<file path="src/rtl/l2_pkg.sv">
// rtl/l2_pkg.sv - shared L2 op codes, trace-code enum and queued-op entry type
`timescale 1ns/1ps
package l2_pkg;

  localparam int L2_TAG_BITS   = 12;
  localparam int L2_INDEX_BITS = 14;

  // ASCII operation bytes understood by the L2
  localparam logic [7:0] OP_R = 8'h52;
  localparam logic [7:0] OP_W = 8'h57;
  localparam logic [7:0] OP_M = 8'h4D;
  localparam logic [7:0] OP_I = 8'h49;

  // Trace-file command codes; 7 and 10-15 are illegal
  typedef enum logic [3:0] {
    TC_READ        = 4'd0,
    TC_WRITE       = 4'd1,
    TC_IFETCH      = 4'd2,
    TC_SNOOP_INV   = 4'd3,
    TC_SNOOP_READ  = 4'd4,
    TC_SNOOP_WRITE = 4'd5,
    TC_SNOOP_RFO   = 4'd6,
    TC_CLEAR       = 4'd8,
    TC_PRINT       = 4'd9
  } trace_code_e;

  typedef struct packed {
    logic [7:0]               op_code;
    logic                     snoop;
    logic [L2_TAG_BITS-1:0]   tag;
    logic [L2_INDEX_BITS-1:0] index;
  } op_entry_t;

  localparam int OP_ENTRY_BITS = $bits(op_entry_t);

  typedef enum logic [1:0] {
    ST_IDLE  = 2'd0,
    ST_DRAIN = 2'd1,
    ST_PULSE = 2'd2
  } disp_state_e;

endpackage

</file>
<file path="src/rtl/trace_cmd_dispatcher_sync_fifo.sv">
// rtl/trace_cmd_dispatcher_sync_fifo.sv - synchronous FIFO with push/pop/full/empty/count
`timescale 1ns/1ps
module sync_fifo #(
  parameter int WIDTH = 8,
  parameter int DEPTH = 4
) (
  input  logic                     clk,
  input  logic                     reset,
  input  logic                     i_push,
  input  logic [WIDTH-1:0]         i_push_data,
  input  logic                     i_pop,
  output logic [WIDTH-1:0]         o_pop_data,
  output logic                     o_full,
  output logic                     o_empty,
  output logic [$clog2(DEPTH):0]   o_count
);

  localparam int PTR_W = $clog2(DEPTH);
  localparam logic [PTR_W:0] FULL_COUNT = (PTR_W+1)'(DEPTH);

  logic [WIDTH-1:0] r_mem [DEPTH];
  logic [PTR_W-1:0] r_wr_ptr;
  logic [PTR_W-1:0] r_rd_ptr;
  logic [PTR_W:0]   r_count;
  logic             w_do_push;
  logic             w_do_pop;

  // Overflowing push or underflowing pop is ignored rather than corrupting state
  assign w_do_push  = i_push && !o_full;
  assign w_do_pop   = i_pop && !o_empty;
  assign o_full     = (r_count == FULL_COUNT);
  assign o_empty    = (r_count == '0);
  assign o_count    = r_count;
  assign o_pop_data = r_mem[r_rd_ptr];

  // Pointers wrap naturally (DEPTH is a power of 2); count tracks occupancy
  always_ff @(posedge clk) begin
    if (reset) begin
      r_wr_ptr <= '0;
      r_rd_ptr <= '0;
      r_count  <= '0;
    end else begin
      if (w_do_push) r_wr_ptr <= r_wr_ptr + 1'b1;
      if (w_do_pop)  r_rd_ptr <= r_rd_ptr + 1'b1;
      case ({w_do_push, w_do_pop})
        2'b10:   r_count <= r_count + 1'b1;
        2'b01:   r_count <= r_count - 1'b1;
        default: r_count <= r_count;
      endcase
    end
  end

  // Storage needs no reset: empty/count gate whether the head is meaningful
  always_ff @(posedge clk) begin
    if (w_do_push) r_mem[r_wr_ptr] <= i_push_data;
  end

endmodule

</file>
<file path="src/rtl/trace_cmd_dispatcher.sv">
// rtl/trace_cmd_dispatcher.sv - trace command decode, op FIFO and clear/print sequencer (option: DISPATCH_STATS_EN)
`timescale 1ns/1ps
module trace_cmd_dispatcher
  import l2_pkg::*;
#(
  parameter int addrBits   = 32,
  parameter int tagBits    = L2_TAG_BITS,
  parameter int indexBits  = L2_INDEX_BITS,
  parameter int offsetBits = 6,
  parameter int depth      = 4
) (
  input  logic                 clk,
  input  logic                 reset,
  input  logic                 cmd_valid,
  output logic                 cmd_ready,
  input  logic [3:0]           cmd_code,
  input  logic [addrBits-1:0]  cmd_addr,
  output logic                 op_valid,
  input  logic                 op_ready,
  output logic [7:0]           op_code,
  output logic                 op_snoop,
  output logic [tagBits-1:0]   op_tag,
  output logic [indexBits-1:0] op_index,
  output logic                 clear_req,
  output logic                 print_req,
  output logic                 cmd_err
`ifdef DISPATCH_STATS_EN
  ,
  output logic [31:0]          stat_reads,
  output logic [31:0]          stat_writes,
  output logic [31:0]          stat_snoops
`endif
);

  disp_state_e r_state;
  logic        r_is_print;
  logic        r_clear_req;
  logic        r_print_req;
  logic        r_cmd_err;

  op_entry_t   w_new_entry;
  op_entry_t   w_head;
  logic        w_queue;
  logic        w_seq;
  logic        w_illegal;
  logic        w_accept;
  logic        w_push;
  logic        w_pop;
  logic        w_full;
  logic        w_empty;
  logic [$clog2(depth):0] w_unused_count;
  logic        w_unused_addr;

  // Byte offset inside the 64B line carries no meaning for the L2
  assign w_unused_addr = ^cmd_addr[offsetBits-1:0];

  // Commands are accepted only while idle and with room to queue
  assign cmd_ready = !reset && (r_state == ST_IDLE) && !w_full;
  assign w_accept  = cmd_valid && cmd_ready;
  assign w_push    = w_accept && w_queue;
  assign w_pop     = op_valid && op_ready;

  // Map trace code to L2 op byte and snoop flag; split address into tag/index
  always_comb begin
    w_new_entry       = '0;
    w_queue           = 1'b0;
    w_seq             = 1'b0;
    w_illegal         = 1'b0;
    w_new_entry.tag   = cmd_addr[addrBits-1 -: tagBits];
    w_new_entry.index = cmd_addr[offsetBits +: indexBits];
    case (cmd_code)
      TC_READ, TC_IFETCH: begin
        w_queue             = 1'b1;
        w_new_entry.op_code = OP_R;
      end
      TC_WRITE: begin
        w_queue             = 1'b1;
        w_new_entry.op_code = OP_W;
      end
      TC_SNOOP_INV: begin
        w_queue             = 1'b1;
        w_new_entry.op_code = OP_I;
        w_new_entry.snoop   = 1'b1;
      end
      TC_SNOOP_READ: begin
        w_queue             = 1'b1;
        w_new_entry.op_code = OP_R;
        w_new_entry.snoop   = 1'b1;
      end
      TC_SNOOP_WRITE: begin
        w_queue             = 1'b1;
        w_new_entry.op_code = OP_W;
        w_new_entry.snoop   = 1'b1;
      end
      TC_SNOOP_RFO: begin
        w_queue             = 1'b1;
        w_new_entry.op_code = OP_M;
        w_new_entry.snoop   = 1'b1;
      end
      TC_CLEAR, TC_PRINT: w_seq = 1'b1;
      default:            w_illegal = 1'b1;
    endcase
  end

  sync_fifo #(
    .WIDTH (OP_ENTRY_BITS),
    .DEPTH (depth)
  ) u_op_fifo (
    .clk         (clk),
    .reset       (reset),
    .i_push      (w_push),
    .i_push_data (w_new_entry),
    .i_pop       (w_pop),
    .o_pop_data  (w_head),
    .o_full      (w_full),
    .o_empty     (w_empty),
    .o_count     (w_unused_count)
  );

  assign op_valid  = !w_empty;
  assign op_code   = w_head.op_code;
  assign op_snoop  = w_head.snoop;
  assign op_tag    = w_head.tag;
  assign op_index  = w_head.index;
  assign clear_req = r_clear_req;
  assign print_req = r_print_req;
  assign cmd_err   = r_cmd_err;

  // Sequencer: clear/print wait until every earlier op has left the FIFO, then pulse once
  always_ff @(posedge clk) begin
    if (reset) begin
      r_state     <= ST_IDLE;
      r_is_print  <= 1'b0;
      r_clear_req <= 1'b0;
      r_print_req <= 1'b0;
      r_cmd_err   <= 1'b0;
    end else begin
      r_cmd_err   <= w_accept && w_illegal;
      r_clear_req <= 1'b0;
      r_print_req <= 1'b0;
      case (r_state)
        ST_IDLE: begin
          if (w_accept && w_seq) begin
            r_is_print <= (cmd_code == TC_PRINT);
            r_state    <= ST_DRAIN;
          end
        end
        ST_DRAIN: begin
          if (w_empty) begin
            r_clear_req <= !r_is_print;
            r_print_req <= r_is_print;
            r_state     <= ST_PULSE;
          end
        end
        ST_PULSE: r_state <= ST_IDLE;
        default:  r_state <= ST_IDLE;
      endcase
    end
  end

`ifdef DISPATCH_STATS_EN
  logic [31:0] r_stat_reads;
  logic [31:0] r_stat_writes;
  logic [31:0] r_stat_snoops;
  logic        w_inc_read;
  logic        w_inc_write;
  logic        w_inc_snoop;

  assign w_inc_read  = w_push && !w_new_entry.snoop && (w_new_entry.op_code == OP_R);
  assign w_inc_write = w_push && !w_new_entry.snoop && (w_new_entry.op_code == OP_W);
  assign w_inc_snoop = w_push && w_new_entry.snoop;

  // Saturating op counters, wiped together with the cache on clear
  always_ff @(posedge clk) begin
    if (reset || r_clear_req) begin
      r_stat_reads  <= '0;
      r_stat_writes <= '0;
      r_stat_snoops <= '0;
    end else begin
      if (w_inc_read  && (r_stat_reads  != '1)) r_stat_reads  <= r_stat_reads  + 1'b1;
      if (w_inc_write && (r_stat_writes != '1)) r_stat_writes <= r_stat_writes + 1'b1;
      if (w_inc_snoop && (r_stat_snoops != '1)) r_stat_snoops <= r_stat_snoops + 1'b1;
    end
  end

  assign stat_reads  = r_stat_reads;
  assign stat_writes = r_stat_writes;
  assign stat_snoops = r_stat_snoops;
`endif

endmodule

</file>
<file path="config.mk">
export PLATFORM = ihp-sg13g2
export DESIGN_NAME = trace_cmd_dispatcher
export DESIGN_NICKNAME = d
export VERILOG_FILES = /design/src/rtl/l2_pkg.sv /design/src/rtl/trace_cmd_dispatcher_sync_fifo.sv /design/src/rtl/trace_cmd_dispatcher.sv
export SDC_FILE = /design/constraint.sdc
export NUM_CORES = 1
export LEC_CHECK = 0
export ABC_AREA = 1
export BUFFER_PORTS_ARGS = -buffer_cell sg13g2_buf_4
export CAP_MARGIN = 0
export CORE_UTILIZATION = 23
export CTS_CLUSTER_SIZE = 4
export DETAILED_ROUTE_END_ITERATION = 8
export GPL_TIMING_DRIVEN = 0
export PLACE_DENSITY = 0.42
export SYNTH_ARGS = -nofsm -noshare
export SYNTH_HDL_FRONTEND = slang
export SYNTH_SLANG_ARGS = --single-unit
</file>
<file path="constraint.sdc">
create_clock -name clk -period 1.36 [get_ports clk]
set_clock_uncertainty 0.2 [all_clocks]
set_input_delay 0.204 -clock clk [delete_from_list [all_inputs] [get_ports clk]]
set_output_delay 0.204 -clock clk [all_outputs]
set_load 0.02 [all_outputs]
</file>
# Word-level counts from Yosys, hierarchy flattened
# Memories as Yosys holds them, arrays and structs flattened. A register that Yosys moved wholly into a read port is not among the register bits.
# Cells that the tools add are included.
# totals
reg_bits	13
ramBits	136
in_bits	40
output_inout_bits	40
word_cells	68
n_memories	1
# memory_table
name	words	word_bits	rd	rd_clocked_by_memory_dff	write_ports	line_no	source
u_op_fifo.r_mem	4	34	1	1	1	trace_cmd_dispatcher_sync_fifo.sv:21	logic [WIDTH-1:0] r_mem [DEPTH];
# classes
addsub	4
n_eq_ne	14
mux	13
bitwise	2
n_reduce_logical	26
# ops
op	n
$pmux 7 s4	1
$eq 4x3->1 const B	3
$logic_and 1x1->1	9
$reduce_or 9->1	1
$eq 4x2->1 const B	2
$eq 4x4->1 const B	2
$mux 2	4
$reduce_or 7->1	1
$mux 1	6
$pmux 3 s2	1
$reduce_or 3->1	2
$add 2x1->2 const B	2
$eq 2x1->1 const B	2
$eq 4x1->1 const B	1
$logic_not 1->1	4
$logic_not 4->1	1
$ne 2x1->1 const B	2
$pmux 2 s2	1
$reduce_and 2->1	2
$reduce_or 2->1	2
$reduce_or 4->1	1
$add 3x1->3 const B	1
$eq 3x3->1 const B	1
$logic_not 3->1	1
other kinds (5)	6

# Logic depth before layout (Yosys ltp)
# Gate-level depths: netlist (run 1).
# depth
depth_word	8
mapped_depth	12
mapped_depth_nobuf	10

# Modules after synthesis
# Synthesis (run 1) repeated with hierarchy kept, for this count alone.
# hier_totals
hier_cells	798
hier_area_um2	13521.4
# modules_own_cells
module	n_inst	cells_each	area_each_um2	seq_area_each_um2
sync_fifo	1	748	12848.3	7299.3
trace_cmd_dispatcher	1	50	673.1	293.9

# Worst setup path after synthesis (run 1)
# No wires, ideal clock.
# synth_path
path_kind	reg-to-output
from	reg (tool-made name)
to	out op_code[4]
arrival_ns	0.914
t_required_ns	0.956
setup_slack_ns	0.042
stages_incl_launch_ff	6
path_buffers	3
path_cell_list	dfrbpq_1 buf_1 buf_1 a21oi_1 a22oi_1 buf_1
# synth_lines
item	line_no	source
end, declared	trace_cmd_dispatcher.sv:20	output logic [7:0] op_code,

==> results of run 1 <==
[sequential cells by signal (all words and copies together) (netlist names), named ones only]
signal / count
print_req: 1
r_is_print: 1
u_op_fifo.r_rd_ptr: 2
r_state: 2
u_op_fifo.o_count: 3
u_op_fifo.r_mem: 128
cmd_err: 1
clear_req: 1
u_op_fifo.r_wr_ptr: 2
[layout by cell type (no fill, tap or decap)]
master         instances
nor3_1                 6
buf_2                  9
nor2_1                 9
buf_1                 33
nor3_2                 2
tielo                  2
a21oi_2               30
nand2b_1               5
inv_1                 55
inv_2                  3
nor2b_2                2
dfrbpq_2               5
buf_8                 77
buf_16               105
dfrbpq_1             138
a22oi_1               32
inv_4                  2
buf_4                 78
dlygate4sd2_1          2
xnor2_1                1
nand2_2               81
nand3b_1               1
nand2_1              130
nor2b_1                2
a21oi_1               41
tiehi                143
a21o_1                 1
o21ai_1              124
nor2_2                 7
dlygate4sd3_1         31
nand3_1                7
[cell type report]
type,count,share of cell area [%]
multi-input cells,481,21.05
inverters,45,1.215
plain buffers,45,6.885
clock buffers,49,6.995
repair buffers,241,25.96
clock inverters,15,0.3797
tie cells,145,4.894
flip-flops and latches,143,32.62
[how the worst max path moves through the flow]
stage | start | end
after floorplan | flip-flop | op_code[4]
after global placement | flip-flop | op_code[3]
after detailed placement | cmd_code[3] | u_op_fifo.r_mem[3][5]
after CTS | flip-flop | op_code[4]
after global routing | flip-flop | op_index[11]
final | flip-flop | op_tag[4]
[through the flow]
stage | total power [mW] | setup TNS [ps] | utilization (%) | hold slack, ps | setup WS, ps
after floorplan | 8.577 | 0 | - | 37.09 | 42.05
after global placement | 9.944 | -23160 | 27.44 | 66.12 | -278.0
after detailed placement | 10.08 | -85780 | 28.09 | 66.88 | -910.8
after CTS | 16.66 | -38840 | 39.40 | -269.6 | -373.9
after global routing | 17.61 | -36620 | 41.15 | -265.2 | -432.4
final | 16.87 | -24400 | 41.15 | -245.6 | -335.0
[logic make-up after synthesis]
group,Yosys count
AOI/OAI and AO/OA,228
and+or+nand+nor,252
xor gates and xnor gates,1
DFF,143
other,2
buffers and inverters,97
[per-layer routing]
metal / part of all wire (%) / wire, µm / GRT usage, %
Metal2: 55 / 18630 / 15.34
Metal3: 44 / 15090 / 10.59
Metal4: 1.1 / 390 / 0
Metal5: 0 / 0 / 0
[worst reg2reg max path, stage delays in order (launching register included)]
cell and delay, ps:
dfrbpq_2 180, nor3_2 120, nand2_2 80, nor2b_2 70, nand2_2 90, nor2b_2 90
buf_2 100, nand2_2 80, buf_16 110, buf_16 80, buf_16 70, buf_16 80
buf_8 70, o21ai_1 70
[power by group through the flow]
stage | sequential, mW | clock [mW] | combinational, mW
3_5_place_dp | 7.09 | 0 | 3.00
6_report | 7.11 | 5.11 | 4.65
2_1_floorplan | 7.02 | 0 | 1.56
5_1_grt | 7.18 | 5.40 | 5.04
3_3_place_gp | 7.08 | 0 | 2.86
4_1_cts | 7.09 | 5.17 | 4.40
[timing repair]
item	CTS	global route
setup buffers	75	37
endpoints found under the setup margin	164	173
resized for setup	352	108
cloned	0	0
endpoints found under the hold margin	120	8
pin swaps	26	41
==> run summary, run 1 <==
Outcome -> finished with violations
Failing checks -> negative hold slack, max-fanout violations, negative setup slack
Total GRT Usage -> 6.375%
Setup slack after layout -> -335.0 ps
Worst hold slack -> -245.6 ps
Area grow syn2layout -> 75.04%
Remaining DRCs -> 0
Die H -> 266.1 µm
P per Cell Area -> 784.5 nW/µm²
Antenna violations before repair -> 0
Instance count on the critical path -> 8
Peak VDD IR -> 16.50 mV
Num rows -> 60
Worst path slowest cell -> dfrbpq_2
GPL Wtd Cong -> 0.4754
CTS Buffer Depth -> 3
Via count -> 6031
Compound-gate portion of the synthesized area -> 17.33%
Placed Area -> 14680 µm²
Synth cell types -> 25
Simple-Gate Fraction of Synth Area -> 16.26%
Clock Sinks -> 143
Hold Path Sink -> u_op_fifo.o_count[0]
Clock power share -> 30.3%
Yosys warns -> 1
Sw frac -> 23.65%
Most frequent CP cell -> buf_16
Worst skew pair latency -> 360 ps
Register area share after synthesis -> 57.03%
#FFs+latches synth -> 143
Hold Path Cell Cnt -> 2
DR iter-0 viols -> 200
TAP cells -> 0
Total leakage power -> 2146 nW
IO Pins -> 80
Ant. Diodes -> 0
Mapped cell area -> 12290 µm²
CTS Buf Count -> 49
CP Data Arrival Time -> 1290 ps
Root buf cell -> buf_8
Setup violators final -> 162
Max-cap violations -> 0
Worst reg-to-reg setup slack -> -260 ps
Hold Path Class -> input pin to flip-flop
Area occupied by multi-input gates -> 4527 µm²
R2r endpoint -> u_op_fifo.r_mem[3][7]
Count leader, synth -> nand2_1
XOR/XNOR share of the synthesized area -> 0.1182%
Final net count -> 1191
Max-fanout violation count -> 1
CP Launch Type -> flip-flop
Number of fill cells in the layout -> 3119
Kind of critical path -> flip-flop to primary output
Internal power -> 12.88 mW
Final instance area -> 21500 µm²
NetSw -> 3.989 mW
Reg power frac -> 42.2%
Share of layout cells above drive strength 1 -> 34.45%
Synth top area cells -> dfrbpq_1 57%, nand2_1 11%, o21ai_1 9.2%, a21oi_1 5.2%, a22oi_1 2.8%
FMAX -> 0.5900 GHz
Hold Crit Start -> reset
Mux share of post-synthesis cell area -> 0%
FF-to-FF path depth -> 13
First-pass GRT wire length -> 49.70 mm
Initial cell density of the core -> 23.51%
TritonCTS clock tree -> built
WL per Instance -> 29.31 µm
Worst path bufs/invs -> 6
Placed Cells -> 983
Hold_buf cts -> 33
Wirelength, routed -> 34.12 mm
Max_slew headroom -> 88.77%
Grt ovf -> 0
Syn Area/Cell -> 16.99 µm²
Synth Instances -> 723
Largest family of logic cells by synthesized area -> compound AO/OA/AOI/OAI gates
Primary FF master, synth -> dfrbpq_1
Pin count of the biggest net entering global routing -> 17
DRT Pass-1 Iters -> 4
Period utilisation layout -> 124.6%
Die width -> 266.1 µm
I/O Buffers -> 70
Worst slew pin tran -> 281.5 ps
Core Region -> 52250 µm²
Reg area -> 7014 µm²
Max incr delay on CP -> 210 ps
Worst-path cell chain -> buf_8 > buf_16 > buf_8 > buf_16 > buf_16 > a21oi_1 > a22oi_1 > buf_4
Critical path endpoint category -> primary output
RSZ-0062 raised after global routing -> true
Req. time, crit path -> 960 ps
Area leader, netlist -> dfrbpq_1
Detail Route Antenna Nets -> 0
R2r startpoint -> r_state[0]
Via/cell ratio -> 5.181
Worst-path clk slew -> 30 ps
Yosys top cell area share -> 57.03%
Critical path peak fanout -> 8
Comb power frac -> 27.6%
Cell family contributing the most delay on the critical path -> buffers and inverters
Finished Layout Cells -> 1164
Final Hold Vio Count -> 8
Final Max Slew Viols -> 0
Synth top cells by count -> 187 x nand2_1, 143 x dfrbpq_1, 124 x o21ai_1
DP Wirelength -> 23.87 mm
Vias in the first global route -> 6599
H-tree depth -> 5
Die area -> 70820 µm²
Crit path time final -> 1695 ps
(Power assumes the default switching activity.)
==> run 2: changes to the inputs <==
PLACE_DENSITY = 0.4   (was 0.42)
clock period = 1.7 ns   (was 1.36 ns; I/O delays follow)
==> run 2 against run 1 <==
Effect of this change: the flow finishes with violations (max-fanout violations, negative setup slack); critical path depth decreased by 1; register-to-register slack better by 380 ps; first-iteration DRC count stayed put; die area did not move; non-clock buffer count down 60; via count down 4.9%; wire length is 6.6% lower; combinational power fell by 31%; final cell count down 5.2%; utilization fell by 6.3 points; total power down 23%.
==> run summary, run 2 (synthesis gave the netlist of run 1 again) <==
Outcome -> finished with violations
Failing checks -> max-fanout violations, negative setup slack
Req. time, crit path -> 1240 ps
CTS Buf Count -> 49
Final net count -> 1131
Hold Crit Start -> cmd_code[1]
Initial cell density of the core -> 23.51%
Critical path endpoint category -> primary output
Hold Path Class -> input pin to flip-flop
DRT Pass-1 Iters -> 4
Period utilisation layout -> 105.0%
Max-cap violations -> 0
Kind of critical path -> flip-flop to primary output
Clock Sinks -> 143
Most common cell after layout, fill and taps aside -> nand2_1
I/O Buffers -> 70
Remaining DRCs -> 0
Setup violators final -> 17
Hold Path Cell Cnt -> 4
Most flop-heavy register -> u_op_fifo.r_mem
Finished Layout Cells -> 1104
Setup slack after layout -> -84.52 ps
Total GRT Usage -> 6.057%
Detail Route Antenna Nets -> 0
Placed Area -> 14680 µm²
Via/cell ratio -> 5.196
CTS Buffer Depth -> 3
Critical path peak fanout -> 8
Commonest cells after routing, fill and taps aside -> 185 x nand2_1, 143 x tiehi, 139 x dfrbpq_1
R2r endpoint -> u_op_fifo.o_count[0]
CP Launch Type -> flip-flop
FF-to-FF path depth -> 10
Area grow syn2layout -> 48.46%
R2r startpoint -> r_state[1]
RSZ-0062 raised after global routing -> true
DR iter-0 viols -> 200
WL per Instance -> 28.85 µm
TAP cells -> 0
Vias in the first global route -> 6268
Antenna violations before repair -> 0
Final Total Pwr -> 12.93 mW
P per Cell Area -> 708.9 nW/µm²
Root buf cell -> buf_8
H-tree depth -> 5
GPL Wtd Cong -> 0.4919
Max_slew headroom -> 89.90%
Number of flip-flops in the largest register -> 128
IO Pins -> 80
DP Wirelength -> 23.61 mm
Worst skew pair latency -> 370 ps
Peak VDD IR -> 15.56 mV
Final Max Slew Viols -> 0
Via count -> 5736
Num rows -> 60
Ant. Diodes -> 0
CP endpoint -> op_index[2]
FMAX -> 0.5604 GHz
CP Data Arrival Time -> 1330 ps
First-pass GRT wire length -> 46.80 mm
Final Hold Vio Count -> 0
TritonCTS clock tree -> built
Total leakage power -> 2259 nW
Core Region -> 52250 µm²
Die area -> 70820 µm²
Die H -> 266.1 µm
Worst-path clk slew -> 30 ps
Die width -> 266.1 µm
Placed Cells -> 983
Final instance area -> 18240 µm²
Pin count of the biggest net entering global routing -> 17
Worst hold slack -> 29.92 ps
Share of layout cells above drive strength 1 -> 26.27%
Grt ovf -> 0
Wirelength, routed -> 31.86 mm
Crit path time final -> 1785 ps
Max-fanout violation count -> 1
Worst reg-to-reg setup slack -> 120 ps
Worst slew pin tran -> 253.2 ps
## run 2: repair_timing
item                                   CTS  global route
endpoints found under the hold margin  117             0
hold buffers                            41             0
pin swaps                               13            25
setup buffers                            9             8
gates resized for setup                154            50
setup endpoints to repair              122           143
## run 2: metrics by stage
| stage | utilization [%] | TNS [ps] | setup WS (ps) |
|---|---|---|---|
| 6_report | 34.90 | -301.2 | -84.52 |
| 5_1_grt | 34.90 | -2975 | -145.2 |
| 4_1_cts | 34.33 | -1507 | -90.63 |
| 3_5_place_dp | 28.09 | -36910 | -535.8 |
| 3_3_place_gp | 27.44 | -26.81 | -14.06 |
| 2_1_floorplan | - | 0 | 331.1 |
## run 2: per-layer routing
layer,track usage [%],wire (µm),up-vias
Metal5,0,0,-
Metal4,0,262,0
Metal3,10.98,15710,27
Metal2,13.42,15890,2584
Metal1,-,-,3125
## run 2: cell type report
class	instances	area, µm²
Timing Repair Buffer	175	2841
Sequential cell	143	7013
Buffer	51	1170
Clock buffer	49	1504
Multi-Input combinational cell	481	4318
Clock inverter	15	81.65
Inverter	45	257.6
Tie cell	145	1052
Fill cell	3413	34020
## run 2: worst min path at each step
| stage | to | slack [ps] |
|---|---|---|
| global route | u_op_fifo.r_mem[0][31] | 50 |
| CTS | u_op_fifo.r_mem[0][31] | 10 |
| global placement | clear_req | 50 |
| floorplan | clear_req | 40 |
| finish | u_op_fifo.r_mem[0][31] | 30 |
| detailed placement | clear_req | 50 |
## run 2: report_power, final
group	switching, mW	internal, mW	total [mW]
Clock	1.25	2.82	4.07
Combinational	1.55	1.65	3.20
Sequential	0.227	5.44	5.66
Total	3.02	9.90	12.9
## run 2: critical path, cell delays in order (launching register included)
cell      delay, ps
dfrbpq_2        210
buf_8            90
buf_16           80
buf_8            80
buf_16           80
a21oi_1          60
a22oi_1         190
buf_4           170
==> run 3: changes to the inputs <==
ABC_AREA = default   (was 1)
SYNTH_HIERARCHICAL = 1   (was default)
clock period = 2.3 ns   (was 1.7 ns; I/O delays follow)
==> run 3 against run 2 <==
Effect of this change: the flow finishes with violations (max-fanout violations); flip-flop and latch count is 12 higher; setup slack better by 250 ps; final cell count is 30% lower; via count is 28% lower; utilization is 3.7 points lower; worst hold slack worse by 9.8 ps; critical path depth is 2 lower; count of clock-buffer cells in the layout stayed put; sequential power is 27% lower; critical path type unchanged.
==> run summary, run 3 <==
Share of layout cells above drive strength 1 -> 22.16%
Num rows -> 62
Total GRT Usage -> 4.539%
Synth cell types -> 33
Most frequent CP cell -> buf_2
CP Launch Type -> flip-flop
Worst reg-to-reg setup slack -> 230 ps
Via count -> 4133
Max_slew headroom -> 84.67%
Max-cap violations -> 0
#FFs+latches synth -> 155
Yosys top cell area share -> 58.81%
Core Region -> 55460 µm²
GPL Wtd Cong -> 0.4839
R2r startpoint -> u_op_fifo/o_count[1]
Outcome -> finished with violations
Hold Path Sink -> cmd_err
Primary FF master, synth -> dfrbpq_1
CP Data Arrival Time -> 1590 ps
Hold Crit Start -> cmd_code[1]
Kind of critical path -> flip-flop to primary output
Count leader, synth -> dfrbpq_1
DRT Pass-1 Iters -> 4
Worst-path cell chain -> buf_2 > buf_2 > buf_2 > mux4_1 > buf_4
Worst path slowest cell -> mux4_1
Setup violators final -> 0
Req. time, crit path -> 1750 ps
Critical path endpoint category -> primary output
Number of fill cells in the layout -> 3517
Number of flip-flops in the largest register -> 140
DP Wirelength -> 17.65 mm
Final net count -> 813
Worst skew pair latency -> 370 ps
Initial cell density of the core -> 23.28%
WL per Instance -> 31.80 µm
Peak VDD IR -> 9.452 mV
Wirelength, routed -> 24.68 mm
Syn Area/Cell -> 29.34 µm²
Register area share after synthesis -> 58.81%
CTS Buffer Depth -> 3
Root buf cell -> buf_8
Final Max Slew Viols -> 0
Final Total Pwr -> 7.918 mW
RSZ-0062 raised after global routing -> false
Vias in the first global route -> 4886
Area grow syn2layout -> 34.15%
Synth top area cells -> dfrbpq_1 59%, mux2_1 20%, mux4_1 10%, buf_8 2.6%, buf_16 1.8%
Placed Area -> 15270 µm²
Synth Instances -> 440
P per Cell Area -> 457.1 nW/µm²
CTS Buf Count -> 49
Pin count of the biggest net entering global routing -> 17
Failing checks -> max-fanout violations
Crit path time final -> 2133 ps
Worst-path clk slew -> 30 ps
Area leader, netlist -> dfrbpq_1
Total leakage power -> 2518 nW
R2r endpoint -> u_op_fifo/r_mem[3][33]
I/O Buffers -> 73
First-pass GRT wire length -> 37.03 mm
IO Pins -> 80
Synth top cells by count -> 155 x dfrbpq_1, 142 x mux2_1, 35 x mux4_1
Detail Route Antenna Nets -> 0
Mapped cell area -> 12910 µm²
Ant. Diodes -> 0
Hold Path Class -> input pin to flip-flop
FF-to-FF path depth -> 12
Die width -> 271.9 µm
Final Hold Vio Count -> 0
Commonest cells after routing, fill and taps aside -> 155 x dfrbpq_1, 155 x tiehi, 142 x mux2_1
DR iter-0 viols -> 116
Via/cell ratio -> 5.326
FMAX -> 0.4688 GHz
Antenna violations before repair -> 0
Yosys warns -> 4
Remaining DRCs -> 0
Final instance area -> 17320 µm²
Worst slew pin tran -> 384.4 ps
Max-fanout violation count -> 1
Clock Sinks -> 155
Period utilisation layout -> 92.74%
Die H -> 271.9 µm
Critical path peak fanout -> 8
Die area -> 73950 µm²
Grt ovf -> 0
Hold Path Cell Cnt -> 3
H-tree depth -> 5
Most flop-heavy register -> u_op_fifo/r_mem
Max incr delay on CP -> 310 ps
TritonCTS clock tree -> built
TAP cells -> 0
==> run 3: timing repair <==
action                     4_1_cts  5_1_grt
setup buffers                    0        1
pin swaps                        0        1
hold buffers                    29        0
setup endpoints to repair      120      113
resized for setup               15        5
hold endpoints to repair       107        0
==> run 3: worst max-delay path, delay by kind of cell, from the launching register on <==
kind / cells / cell delay, ps
buffers and inverters: 4 / 740
muxes: 1 / 310
DFF: 1 / 170
==> run 3: power by group <==
part	internal, mW	switching, mW
Sequential	4.04	0.0955
Clock	2.07	0.974
Combinational	0.454	0.286
==> run 3: cell families (layout without fill, tap and decap cells) <==
group                  count (synthesis)  count (layout)  share of synthesized area [%]
multiplexers                         177             177                          30.28
flip-flops                           155             155                          58.81
AND/OR/NAND/NOR                       49              49                          3.836
buffers and inverters                 38             214                          5.382
AO/OA/AOI/OAI                         13              13                         0.9556
XOR/XNOR                               5               5                         0.5621
other                                  3             163                         0.1686
==> run 3: area by class of cell <==
type	count	area [µm²]	share of cell area [%]
multi-input cells	244	4601	26.57
plain buffers	30	651.4	3.761
clock inverters	5	27.22	0.1571
tie cells	163	1183	6.830
inverters	8	43.55	0.2514
flip-flops and latches	155	7593	43.84
clock buffers	49	1504	8.684
repair buffers	122	1716	9.910
==> run 3: worst max path at each step <==
stage | start | to
floorplan | u_op_fifo/o_count[0] | u_op_fifo/r_mem[3][28]
global route | flip-flop | op_tag[1]
finish | flip-flop | op_index[13]
detailed placement | cmd_code[0] | u_op_fifo/r_mem[0][1]
global placement | cmd_code[0] | u_op_fifo/r_mem[0][24]
CTS | u_op_fifo/o_count[1] | u_op_fifo/r_mem[3][33]
==> run 3: layer usage <==
layer   GRT usage (%)  wire length (µm)  up-vias
Metal1              -                 -     2284
Metal2          10.12             12560     1833
Metal3          8.172             12060       16
Metal4              0                58        0
Metal5              0                 0        -
==> run 3: per-stage QoR <==
| step | utilization (%) | cells | worst slack (ps) | TNS (ps) | hold slack, ps |
|---|---|---|---|---|---|
| after CTS | 31.20 | 775 | 12.29 | 0 | 6.631 |
| after floorplan | - | 600 | 477.7 | 0 | 34.74 |
| after detailed placement | 27.53 | 692 | -164.4 | -11540 | 69.35 |
| final | 31.23 | 776 | 167.1 | 0 | 20.14 |
| after global placement | 27.29 | 673 | 164.5 | 0 | 57.16 |
| after global routing | 31.23 | 776 | 35.47 | 0 | 0.01427 |
